**config.mk**
```make
export PLATFORM = asap7
export DESIGN_NAME = alu_serial_ctrl_flat
export DESIGN_NICKNAME = d
export VERILOG_FILES = /design/src/rtl/alu_serial_ctrl_if.sv /design/src/rtl/alu_serial_ctrl.sv /design/src/flat_wrapper.sv
export SDC_FILE = /design/constraint.sdc
export NUM_CORES = 1
export LEC_CHECK = 0
export BUFFER_PORTS_ARGS = -buffer_cell BUFx2_ASAP7_75t_R
export CORE_MARGIN = 1.2
export CORE_UTILIZATION = 30
export CORNER = TC
export DETAILED_ROUTE_END_ITERATION = 10
export PLACE_DENSITY = 0.5
export SKIP_CTS_REPAIR_TIMING = 1
export SYNTH_ARGS = -nofsm -noshare
export SYNTH_HDL_FRONTEND = slang
export SYNTH_SLANG_ARGS = --single-unit
```
**constraint.sdc**
```tcl
# times in ps, capacitances in fF
create_clock -name clk -period 288 [get_ports clk]
set_input_delay 43.2 -clock clk [delete_from_list [all_inputs] [get_ports clk]]
set_output_delay 43.2 -clock clk [all_outputs]
set_load 2 [all_outputs]
```
**src/rtl/alu_serial_ctrl_if.sv**
```systemverilog
// Command/response handshake bundle for alu_serial_ctrl.
// master = command source and result sink; slave = the controller.
interface alu_serial_ctrl_if #(
  parameter int unsigned WIDTH = 8
);
  logic             req_valid;
  logic             req_ready;
  logic [2:0]       req_op;
  logic [WIDTH-1:0] req_a;
  logic [WIDTH-1:0] req_b;
  logic             resp_valid;
  logic             resp_ready;
  logic [WIDTH-1:0] resp_result;
  logic             resp_carry;
  logic             resp_zero;
  logic             resp_ovf;

  modport master (
    output req_valid, req_op, req_a, req_b, resp_ready,
    input  req_ready, resp_valid, resp_result, resp_carry, resp_zero, resp_ovf
  );

  modport slave (
    input  req_valid, req_op, req_a, req_b, resp_ready,
    output req_ready, resp_valid, resp_result, resp_carry, resp_zero, resp_ovf
  );
endinterface

```
**src/rtl/alu_serial_ctrl.sv**
```systemverilog
// Bit-serial sequencer driving one shared 1-bit ALU slice, LSB first, with SLT fix-up.
// Optional abort input enabled by defining ALU_SERIAL_ABORT_EN.
module alu_serial_ctrl #(
  parameter int unsigned WIDTH = 8,
  parameter int unsigned CW    = 5
) (
  input  logic       clk,
  input  logic       reset,
`ifdef ALU_SERIAL_ABORT_EN
  input  logic       abort,
`endif
  alu_serial_ctrl_if.slave bus,
  output logic       slice_a,
  output logic       slice_b,
  output logic [2:0] slice_sel,
  output logic       slice_cin,
  input  logic       slice_out,
  input  logic       slice_cout
);

  typedef enum logic [1:0] {StIdle, StRun, StFix, StDone} state_e;

  state_e           state_q, state_d;
  logic [2:0]       op_q, op_d;
  logic [WIDTH-1:0] a_q, a_d, b_q, b_d, res_q, res_d;
  logic [CW-1:0]    cnt_q, cnt_d;
  logic             carry_q, carry_d, sign_q, sign_d, ovf_q, ovf_d;
  logic [WIDTH-1:0] rres_q, rres_d;
  logic             rcarry_q, rcarry_d, rzero_q, rzero_d, rovf_q, rovf_d;
  logic             arith, is_slt, last_bit, load_resp, clear, abort_hit;

`ifdef ALU_SERIAL_ABORT_EN
  assign abort_hit = abort;
`else
  assign abort_hit = 1'b0;
`endif

  assign arith    = (op_q == 3'b000) || (op_q == 3'b001) || (op_q == 3'b011);
  assign is_slt   = (op_q == 3'b011);
  assign last_bit = (cnt_q == CW'(WIDTH - 1));

  assign bus.resp_result = rres_q;
  assign bus.resp_carry  = rcarry_q;
  assign bus.resp_zero   = rzero_q;
  assign bus.resp_ovf    = rovf_q;

  always_comb begin
    state_d   = state_q;
    op_d      = op_q;
    a_d       = a_q;
    b_d       = b_q;
    res_d     = res_q;
    cnt_d     = cnt_q;
    carry_d   = carry_q;
    sign_d    = sign_q;
    ovf_d     = ovf_q;
    rres_d    = rres_q;
    rcarry_d  = rcarry_q;
    rzero_d   = rzero_q;
    rovf_d    = rovf_q;
    load_resp = 1'b0;
    clear     = 1'b0;
    bus.req_ready  = 1'b0;
    bus.resp_valid = 1'b0;
    slice_a   = 1'b0;
    slice_b   = 1'b0;
    slice_sel = 3'b000;
    slice_cin = 1'b0;

    unique case (state_q)
      StIdle: begin
        bus.req_ready = 1'b1;
        if (bus.req_valid) begin
          op_d    = bus.req_op;
          a_d     = bus.req_a;
          b_d     = bus.req_b;
          res_d   = '0;
          cnt_d   = '0;
          // Subtraction is A + ~B + 1; the slice does the inversion.
          carry_d = (bus.req_op == 3'b001) || (bus.req_op == 3'b011);
          state_d = StRun;
        end
      end
      StRun: begin
        slice_a   = a_q[0];
        slice_b   = b_q[0];
        slice_cin = carry_q;
        slice_sel = is_slt ? 3'b001 : op_q;
        res_d     = {slice_out, res_q[WIDTH-1:1]};
        a_d       = a_q >> 1;
        b_d       = b_q >> 1;
        carry_d   = arith & slice_cout;
        cnt_d     = cnt_q + CW'(1);
        if (last_bit) begin
          sign_d = slice_out;
          ovf_d  = arith & (carry_q ^ slice_cout);
          if (is_slt) begin
            state_d = StFix;
          end else begin
            state_d   = StDone;
            load_resp = 1'b1;
          end
        end
        if (abort_hit) clear = 1'b1;
      end
      StFix: begin
        res_d     = WIDTH'(sign_q ^ ovf_q);
        state_d   = StDone;
        load_resp = 1'b1;
        if (abort_hit) clear = 1'b1;
      end
      StDone: begin
        bus.resp_valid = 1'b1;
        if (bus.resp_ready) state_d = StIdle;
      end
      default: state_d = StIdle;
    endcase

    if (load_resp) begin
      rres_d   = res_d;
      rcarry_d = carry_d;
      rovf_d   = ovf_d;
      rzero_d  = (res_d == '0);
    end

    if (clear) begin
      state_d  = StIdle;
      op_d     = '0;
      a_d      = '0;
      b_d      = '0;
      res_d    = '0;
      cnt_d    = '0;
      carry_d  = 1'b0;
      sign_d   = 1'b0;
      ovf_d    = 1'b0;
      rres_d   = '0;
      rcarry_d = 1'b0;
      rzero_d  = 1'b0;
      rovf_d   = 1'b0;
    end
  end

  always_ff @(posedge clk or posedge reset) begin
    if (reset) begin
      state_q  <= StIdle;
      op_q     <= '0;
      a_q      <= '0;
      b_q      <= '0;
      res_q    <= '0;
      cnt_q    <= '0;
      carry_q  <= 1'b0;
      sign_q   <= 1'b0;
      ovf_q    <= 1'b0;
      rres_q   <= '0;
      rcarry_q <= 1'b0;
      rzero_q  <= 1'b0;
      rovf_q   <= 1'b0;
    end else begin
      state_q  <= state_d;
      op_q     <= op_d;
      a_q      <= a_d;
      b_q      <= b_d;
      res_q    <= res_d;
      cnt_q    <= cnt_d;
      carry_q  <= carry_d;
      sign_q   <= sign_d;
      ovf_q    <= ovf_d;
      rres_q   <= rres_d;
      rcarry_q <= rcarry_d;
      rzero_q  <= rzero_d;
      rovf_q   <= rovf_d;
    end
  end

endmodule

```
**src/flat_wrapper.sv**
```systemverilog
// flat-port wrapper written by rule: the top's interface ports become plain ports
module alu_serial_ctrl_flat 
#(
  parameter int unsigned WIDTH = 8,
  parameter int unsigned CW    = 5
)
  (clk, reset, slice_a, slice_b, slice_sel, slice_cin, slice_out, slice_cout, bus_req_valid, bus_req_op, bus_req_a, bus_req_b, bus_resp_ready, bus_req_ready, bus_resp_valid, bus_resp_result, bus_resp_carry, bus_resp_zero, bus_resp_ovf);
  alu_serial_ctrl_if #(.WIDTH(WIDTH)) bus_i ();
  input  logic clk;
  input  logic reset;
  output logic slice_a;
  output logic slice_b;
  output logic [2:0] slice_sel;
  output logic slice_cin;
  input  logic slice_out;
  input  logic slice_cout;
  input wire logic [$bits(bus_i.req_valid)-1:0] bus_req_valid;
  input wire logic [$bits(bus_i.req_op)-1:0] bus_req_op;
  input wire logic [$bits(bus_i.req_a)-1:0] bus_req_a;
  input wire logic [$bits(bus_i.req_b)-1:0] bus_req_b;
  input wire logic [$bits(bus_i.resp_ready)-1:0] bus_resp_ready;
  output wire logic [$bits(bus_i.req_ready)-1:0] bus_req_ready;
  output wire logic [$bits(bus_i.resp_valid)-1:0] bus_resp_valid;
  output wire logic [$bits(bus_i.resp_result)-1:0] bus_resp_result;
  output wire logic [$bits(bus_i.resp_carry)-1:0] bus_resp_carry;
  output wire logic [$bits(bus_i.resp_zero)-1:0] bus_resp_zero;
  output wire logic [$bits(bus_i.resp_ovf)-1:0] bus_resp_ovf;
  assign bus_i.req_valid = bus_req_valid;
  assign bus_i.req_op = bus_req_op;
  assign bus_i.req_a = bus_req_a;
  assign bus_i.req_b = bus_req_b;
  assign bus_i.resp_ready = bus_resp_ready;
  assign bus_req_ready = bus_i.req_ready;
  assign bus_resp_valid = bus_i.resp_valid;
  assign bus_resp_result = bus_i.resp_result;
  assign bus_resp_carry = bus_i.resp_carry;
  assign bus_resp_zero = bus_i.resp_zero;
  assign bus_resp_ovf = bus_i.resp_ovf;
  alu_serial_ctrl #(.WIDTH(WIDTH), .CW(CW)) u_core (.clk(clk), .reset(reset), .bus(bus_i), .slice_a(slice_a), .slice_b(slice_b), .slice_sel(slice_sel), .slice_cin(slice_cin), .slice_out(slice_out), .slice_cout(slice_cout));
endmodule
```
==> results of run 1 <==
-- registers in the layout, summed over array words and instances (netlist names) --
name / cells
u_core.a_q: 8
u_core.b_q: 8
u_core.bus.resp_carry: 1
u_core.bus.resp_ovf: 1
u_core.bus.resp_result: 8
u_core.bus.resp_zero: 1
u_core.carry_q: 1
u_core.cnt_q: 5
u_core.op_q: 3
u_core.ovf_q: 1
u_core.res_q: 8
u_core.sign_q: 1
u_core.state_q: 2
-- area by class of cell --
type / instances / area [µm²] / area share [%]
flip-flops and latches: 48 / 18.2 / 39.3
multi-input cells: 159 / 16.2 / 34.9
repair buffers: 66 / 5.38 / 11.6
well taps: 80 / 2.33 / 5.04
tie cells: 48 / 2.10 / 4.53
inverters: 29 / 1.28 / 2.77
clock buffers: 8 / 0.831 / 1.79
-- worst max-delay path, delay by kind of cell, from the launching register on --
kind | cells | cell delay (ps)
AND/OR/NAND/NOR | 2 | 28
flip-flops | 1 | 68
buffers and inverters | 3 | 79
-- cells in the final DEF, fill, tap and decap left out, types with 2 or more instances in the layout --
| master | instances |
|---|---|
| AOI21x1 | 19 |
| OAI21x1 | 6 |
| AO32x1 | 3 |
| BUFx6f | 2 |
| TIEHIx1 | 48 |
| OR4x1 | 2 |
| OA21x2 | 18 |
| OR2x2 | 5 |
| AND3x1 | 8 |
| NAND2x1 | 25 |
| DFFASRHQNx1 | 48 |
| AND4x1 | 3 |
| BUFx3 | 18 |
| OA211x2 | 16 |
| NOR2x1 | 7 |
| BUFx4 | 6 |
| XNOR2x2 | 2 |
| AND2x2 | 11 |
| INVx1 | 28 |
| AO21x1 | 13 |
| BUFx2 | 46 |
| AO22x1 | 3 |
| OR3x1 | 10 |
| OA22x2 | 2 |
-- synth_stat cells, types with 6 or more instances --
cell          n
AOI21x1      19
OA21x2       18
OR3x1        10
AO21x1       13
OA211x2      16
BUFx2        10
AND3x1        8
NAND2x1      26
NOR2x1        7
OAI21x1       6
DFFASRHQNx1  48
INVx1        29
AND2x2       11
-- worst max path at each step --
stage / startpoint / endpoint / cells past startpoint
after global placement: u_core.cnt_q[2] / u_core.bus.resp_result[3] / 5
after CTS: u_core.state_q[1] / slice_b / 5
after detailed placement: u_core.cnt_q[2] / u_core.bus.resp_ovf / 5
after floorplan: u_core.cnt_q[0] / u_core.bus.resp_zero / 5
final: u_core.state_q[1] / slice_b / 5
after global routing: u_core.state_q[1] / slice_b / 5
-- routing by layer --
layer | track usage, % | vias up | wire length (µm)
M7 | 0 | - | 0
M6 | 0 | 0 | 0
M5 | 1.33 | 0 | 22
M4 | 1.63 | 23 | 55
M3 | 9.46 | 112 | 356
M2 | 12.2 | 1481 | 340
M1 | - | 1017 | -
-- report_power, final --
part	switching, W	internal [W]	leakage [nW]
Sequential	0.0000695	0.000333	8.32
Clock	0.0000591	0.0000500	0.972
Combinational	0.000340	0.000342	20.7
-- stage by stage --
| step | TNS [ps] | util [%] |
|---|---|---|
| finish | 0 | 38.9 |
| global placement | 0 | 37.3 |
| detailed placement | 0 | 37.3 |
| CTS | -42.9 | 38.0 |
| global route | 0 | 38.9 |
| floorplan | 0 | - |
-- cells by family (layout without fill, tap and decap cells) --
kind of cell	after synthesis	in the layout
AO/OA/AOI/OAI	83	83
flip-flops	48	48
XOR/XNOR	2	2
AND/OR/NAND/NOR	74	74
other	1	48
buffers and inverters	43	103
==> metrics, run 1 <==
CTS Sinks 48; Initial Util 30.9%; worst rel slew slack 63.3%; Arr. time, crit path 235 ps; GR Util All Layers 5.03%; CP peak stage delay 68 ps; Cell variety after synth 27; CTS Buf Count 5; HPWL Detailed 543 µm; Synth area leaders DFFASRHQNx1 (50%), NAND2x1 (6.2%), AOI21x1 (6.0%); antenna cells 0; largest family of logic cells by synthesized area compound AO/OA/AOI/OAI gates; H-tree levels 2; DP Worst Slack 25.1 ps; Placement Cell Area 44.4 µm²; chip width 13.5 µm; placed cell count 419; crit end category primary output; Top FF cell, synth DFFASRHQNx1; startpoint types flop; DIE HEIGHT 13.5 µm; Clock Skew 3.18 ps; largest net degree at the start of global routing 35; Yosys reg bits 48; core area 119 µm²; CTS Root Cell BUFx4; setup ws final 10.2 ps; worst r2r dst u_core.bus.resp_ovf; Longest Clk Path Bufs 2; PortBufs 43; synthesized area 36.7 µm²; RSZ-0062 raised after global routing false; CTS tree done; max frequency 3.60 GHz; R2R Setup Slk 17 ps; Max-Cap Viols 0; I/O pin count 44; register area share after synthesis 49.6%; CP Class reg -> out; minimum clock period 278 ps; RD Place Congestion 0.501; Crit Path Max Fanout 12; adder-cell area share of the yosys netlist 0%; drc violations 0; post-synth top area share 49.6%; first-pass GRT wire length 1180 µm; Slew @ Worst Pin 117 ps; clock-pin slew on the worst setup and hold paths 25 ps; max-slew violations 0; design area 46.3 µm²; yosys warns 1; simple-gate area share of the yosys netlist 18.0%; slowest stage cell, crit path DFFASRHQNx1; vias in the first global route 2442; DIE AREA 181 µm²; synth-to-layout area growth 26.1%; detailed-route vias per instance 6.01; Mapped Cells 251; Final #Nets 382; R2R Path Start u_core.cnt_q[2]; status completed; HP Class in -> async; 1st-pass router iterations 2; Synth async-reset ratio 100%; WL/cell 1.77 µm; DR iter-0 viols 77; hold_ws 4.52 ps; FILL cells 627; Non-Filler Instances 438; layout cell share with drive strength beyond 1 37.2%; Final Hold Fails 0; CP required 245 ps; final wirelength 775 µm; largest area contributor in the netlist DFFASRHQNx1; Clk Latency, worst-skew pair 57 ps; row cnt 40; post-route ant nets 0; fin crit share 96.4%; Compound-Gate Fraction of Synth Area 25.1%; GRT overflow 0; Power, Total 0.00119 W; synthesized area per cell 0.146 µm²; Final setup viols 0; worst vdd ir 7.64 mV; Critical Path, Cell by Cell BUFx6f, NAND2x2, BUFx10, NOR2x1, BUFx2; Cell Pwr Density 25800 nW/µm²; Reg2Reg Depth 5; Leak 30.0 nW; XOR/XNOR Fraction of Synth Area 0.874%; vias after detailed routing 2633
(Power assumes the default switching activity.)
==> run 2: changes to the inputs <==
--- a/config.mk
+++ b/config.mk
@@ -11,6 +11,7 @@
 export CORNER = TC
 export DETAILED_ROUTE_END_ITERATION = 10
 export PLACE_DENSITY = 0.5
+export REMOVE_ABC_BUFFERS = 1
 export SKIP_CTS_REPAIR_TIMING = 1
 export SYNTH_ARGS = -nofsm -noshare
 export SYNTH_HDL_FRONTEND = slang
==> run 2 against run 1 <==
  * Setup slack better by 2.0 ps
  * Worst hold slack worse by 1.9 ps
  * First-iteration DRC count down 48%
  * Routed wire length down 3.4%
  * Clock skew up 0.87 ps
  * Global-route usage about the same
  * Cell area down 0.25%
  * Power down 0.73%
  * Critical endpoint is now slice_sel[1]
  * Highest routed layer unchanged
==> metrics, run 2 (synthesized netlist as in run 1, its figures left out) <==
status completed; startpoint types flop; Clk Latency, worst-skew pair 59 ps (+2 ps); final core occ 38.8% (-0.098 points); chip width 13.5 µm (unchanged); DIE AREA 181 µm² (unchanged); crit path capture slice_sel[1]; synth-to-layout area growth 25.8%; RD Place Congestion 0.519 (+3.6%); CP Class reg -> out; HPWL Detailed 519 µm (-4.4%); 1st-pass router iterations 2 (unchanged); Slew @ Worst Pin 137 ps (+19.8 ps); max-slew violations 0 (unchanged); Crit Path Max Fanout 5 (-7); H-tree levels 2 (unchanged); R2R Path Start u_core.cnt_q[1]; CTS tree done; core area 119 µm² (unchanged); Non-Filler Instances 435 (-0.68%); first-pass GRT wire length 1220 µm (+2.7%); M4 WL post-DR 60 µm (+9.1%); slowest stage cell, crit path DFFASRHQNx1; CTS Buf Count 5 (unchanged); M3 Track Usage GR 9.61% (+0.15 points); vias after detailed routing 2666 (+1.3%); Power, Total 0.00119 W (-0.73%); setup ws final 12.2 ps (+2.01 ps); Reg2Reg Depth 5 (unchanged); minimum clock period 276 ps (-2.01 ps); Longest Clk Path Bufs 2 (unchanged); worst r2r dst u_core.bus.resp_ovf; Critical Path, Cell by Cell INVx1, BUFx3, BUFx6f, AND4x1, BUFx2; PortBufs 43 (unchanged); GR Util All Layers 5.06% (+0.035 points); crit end category primary output; R2R Setup Slk 16 ps (about the same); Leak 30.1 nW (+0.19%); Arr. time, crit path 233 ps (-2 ps); DP Worst Slack 21.9 ps (-3.19 ps); Initial Util 30.9% (unchanged); row cnt 40 (unchanged); clock-pin slew on the worst setup and hold paths 31 ps (+6 ps); Cell Pwr Density 25700 nW/µm² (-0.47%); setup TNS 0 ps (unchanged); sequential cell area 18.2 µm² (unchanged); layout cell share with drive strength beyond 1 36.6% (-0.53 points); fin crit share 95.7% (-0.70 points); Max-Cap Viols 0 (unchanged); CP peak stage delay 65 ps (-2 ps); final wirelength 749 µm (-3.4%); Clock Skew 4.05 ps (+0.873 ps); max frequency 3.63 GHz (+0.73%); WL M3 354 µm (-0.56%); footprint of the multi-input gates 16.2 µm² (unchanged); placed cell count 418 (-0.24%); RSZ-0062 raised after global routing false; FILL cells 605 (-3.5%); Final Hold Fails 0 (unchanged); most frequent cells in the layout DFFASRHQNx1 (48), TIEHIx1 (48), BUFx2 (43), INVx1 (28), NAND2x1 (25); I/O pin count 44 (unchanged); GRT overflow 0 (unchanged); M2 usage 12.0% (-0.24 points); worst vdd ir 10.9 mV (+43%); DIE HEIGHT 13.5 µm (unchanged); WL/cell 1.72 µm (-2.7%); busiest layer in global routing M2; WL M2 307 µm (-9.7%); detailed-route vias per instance 6.13 (+2.0%); HP Class in -> reg; Final setup viols 0 (unchanged); worst rel slew slack 57.1% (-6.2 points); antenna cells 0 (unchanged); CP required 245 ps (about the same); CTS Sinks 48 (unchanged); hold path start bus_req_b[7]; largest net degree at the start of global routing 35 (unchanged); post-route ant nets 0 (unchanged); CTS Root Cell BUFx4; vias in the first global route 2483 (+1.7%); Worst Setup SP u_core.state_q[0]; drc violations 0 (unchanged); Final #Nets 379 (-0.79%); GRT M4 Usage 1.76% (+0.13 points); DR iter-0 viols 40 (-48%)
run 2: cell types whose count changed in the layout (fill, tap and decap cells not counted):
cell	previous run	this run
BUFx3	18	13
BUFx2	46	43
BUFx6f	2	5
BUFx8	1	0
INVx3	0	1
INVx4	0	1
INVx6	0	1
run 2: final cells by class:
class	instances	area share (%)
tap	80	5.05
clock buffer	5	1.10
multi-input combinational	159	35.0
inverter	29	2.78
sequential	48	39.4
clock inverter	3	0.600
tie	48	4.55
timing repair buffer	63	11.5
run 2: stage by stage:
| stage | hold slack (ps) | cell area [µm²] |
|---|---|---|
| after floorplan | 53.3 | 37.7 |
| after global routing | 0.0284 | 46.2 |
| after CTS | 2.06 | 45.2 |
| after detailed placement | 57.1 | 44.4 |
| after global placement | 56.6 | 44.4 |
| final | 2.62 | 46.2 |
run 2: worst min path at each step:
| stage | to | slack [ps] | depth (start not counted) |
|---|---|---|---|
| 2_1_floorplan | u_core.a_q[7] | 53 | 1 |
| 6_report | u_core.b_q[7] | 3 | 2 |
| 3_5_place_dp | u_core.b_q[1] | 57 | 1 |
| 3_3_place_gp | u_core.a_q[1] | 57 | 1 |
| 4_1_cts | u_core.b_q[7] | 2 | 2 |
| 5_1_grt | u_core.b_q[7] | 0.03 | 2 |
run 2: layer usage:
metal	vias to the layer above	share of wire, %
M1	1011	-
M7	-	0
M5	0	3.5
M4	25	8.0
M6	0	0
M2	1503	41
M3	127	47
run 2: where the power goes:
| group | switching [W] | total, W | leakage (nW) | internal, W |
|---|---|---|---|---|
| registers | 0.0000683 | 0.000401 | 8.32 | 0.000333 |
| clock network | 0.0000704 | 0.000108 | 0.929 | 0.0000374 |
| logic | 0.000336 | 0.000676 | 20.8 | 0.000340 |
run 2: critical path: cells and delay by family, from the launching register on:
family | cells | cell delay (ps)
buffers and inverters | 4 | 79
and+or+nand+nor | 1 | 29
DFF | 1 | 65
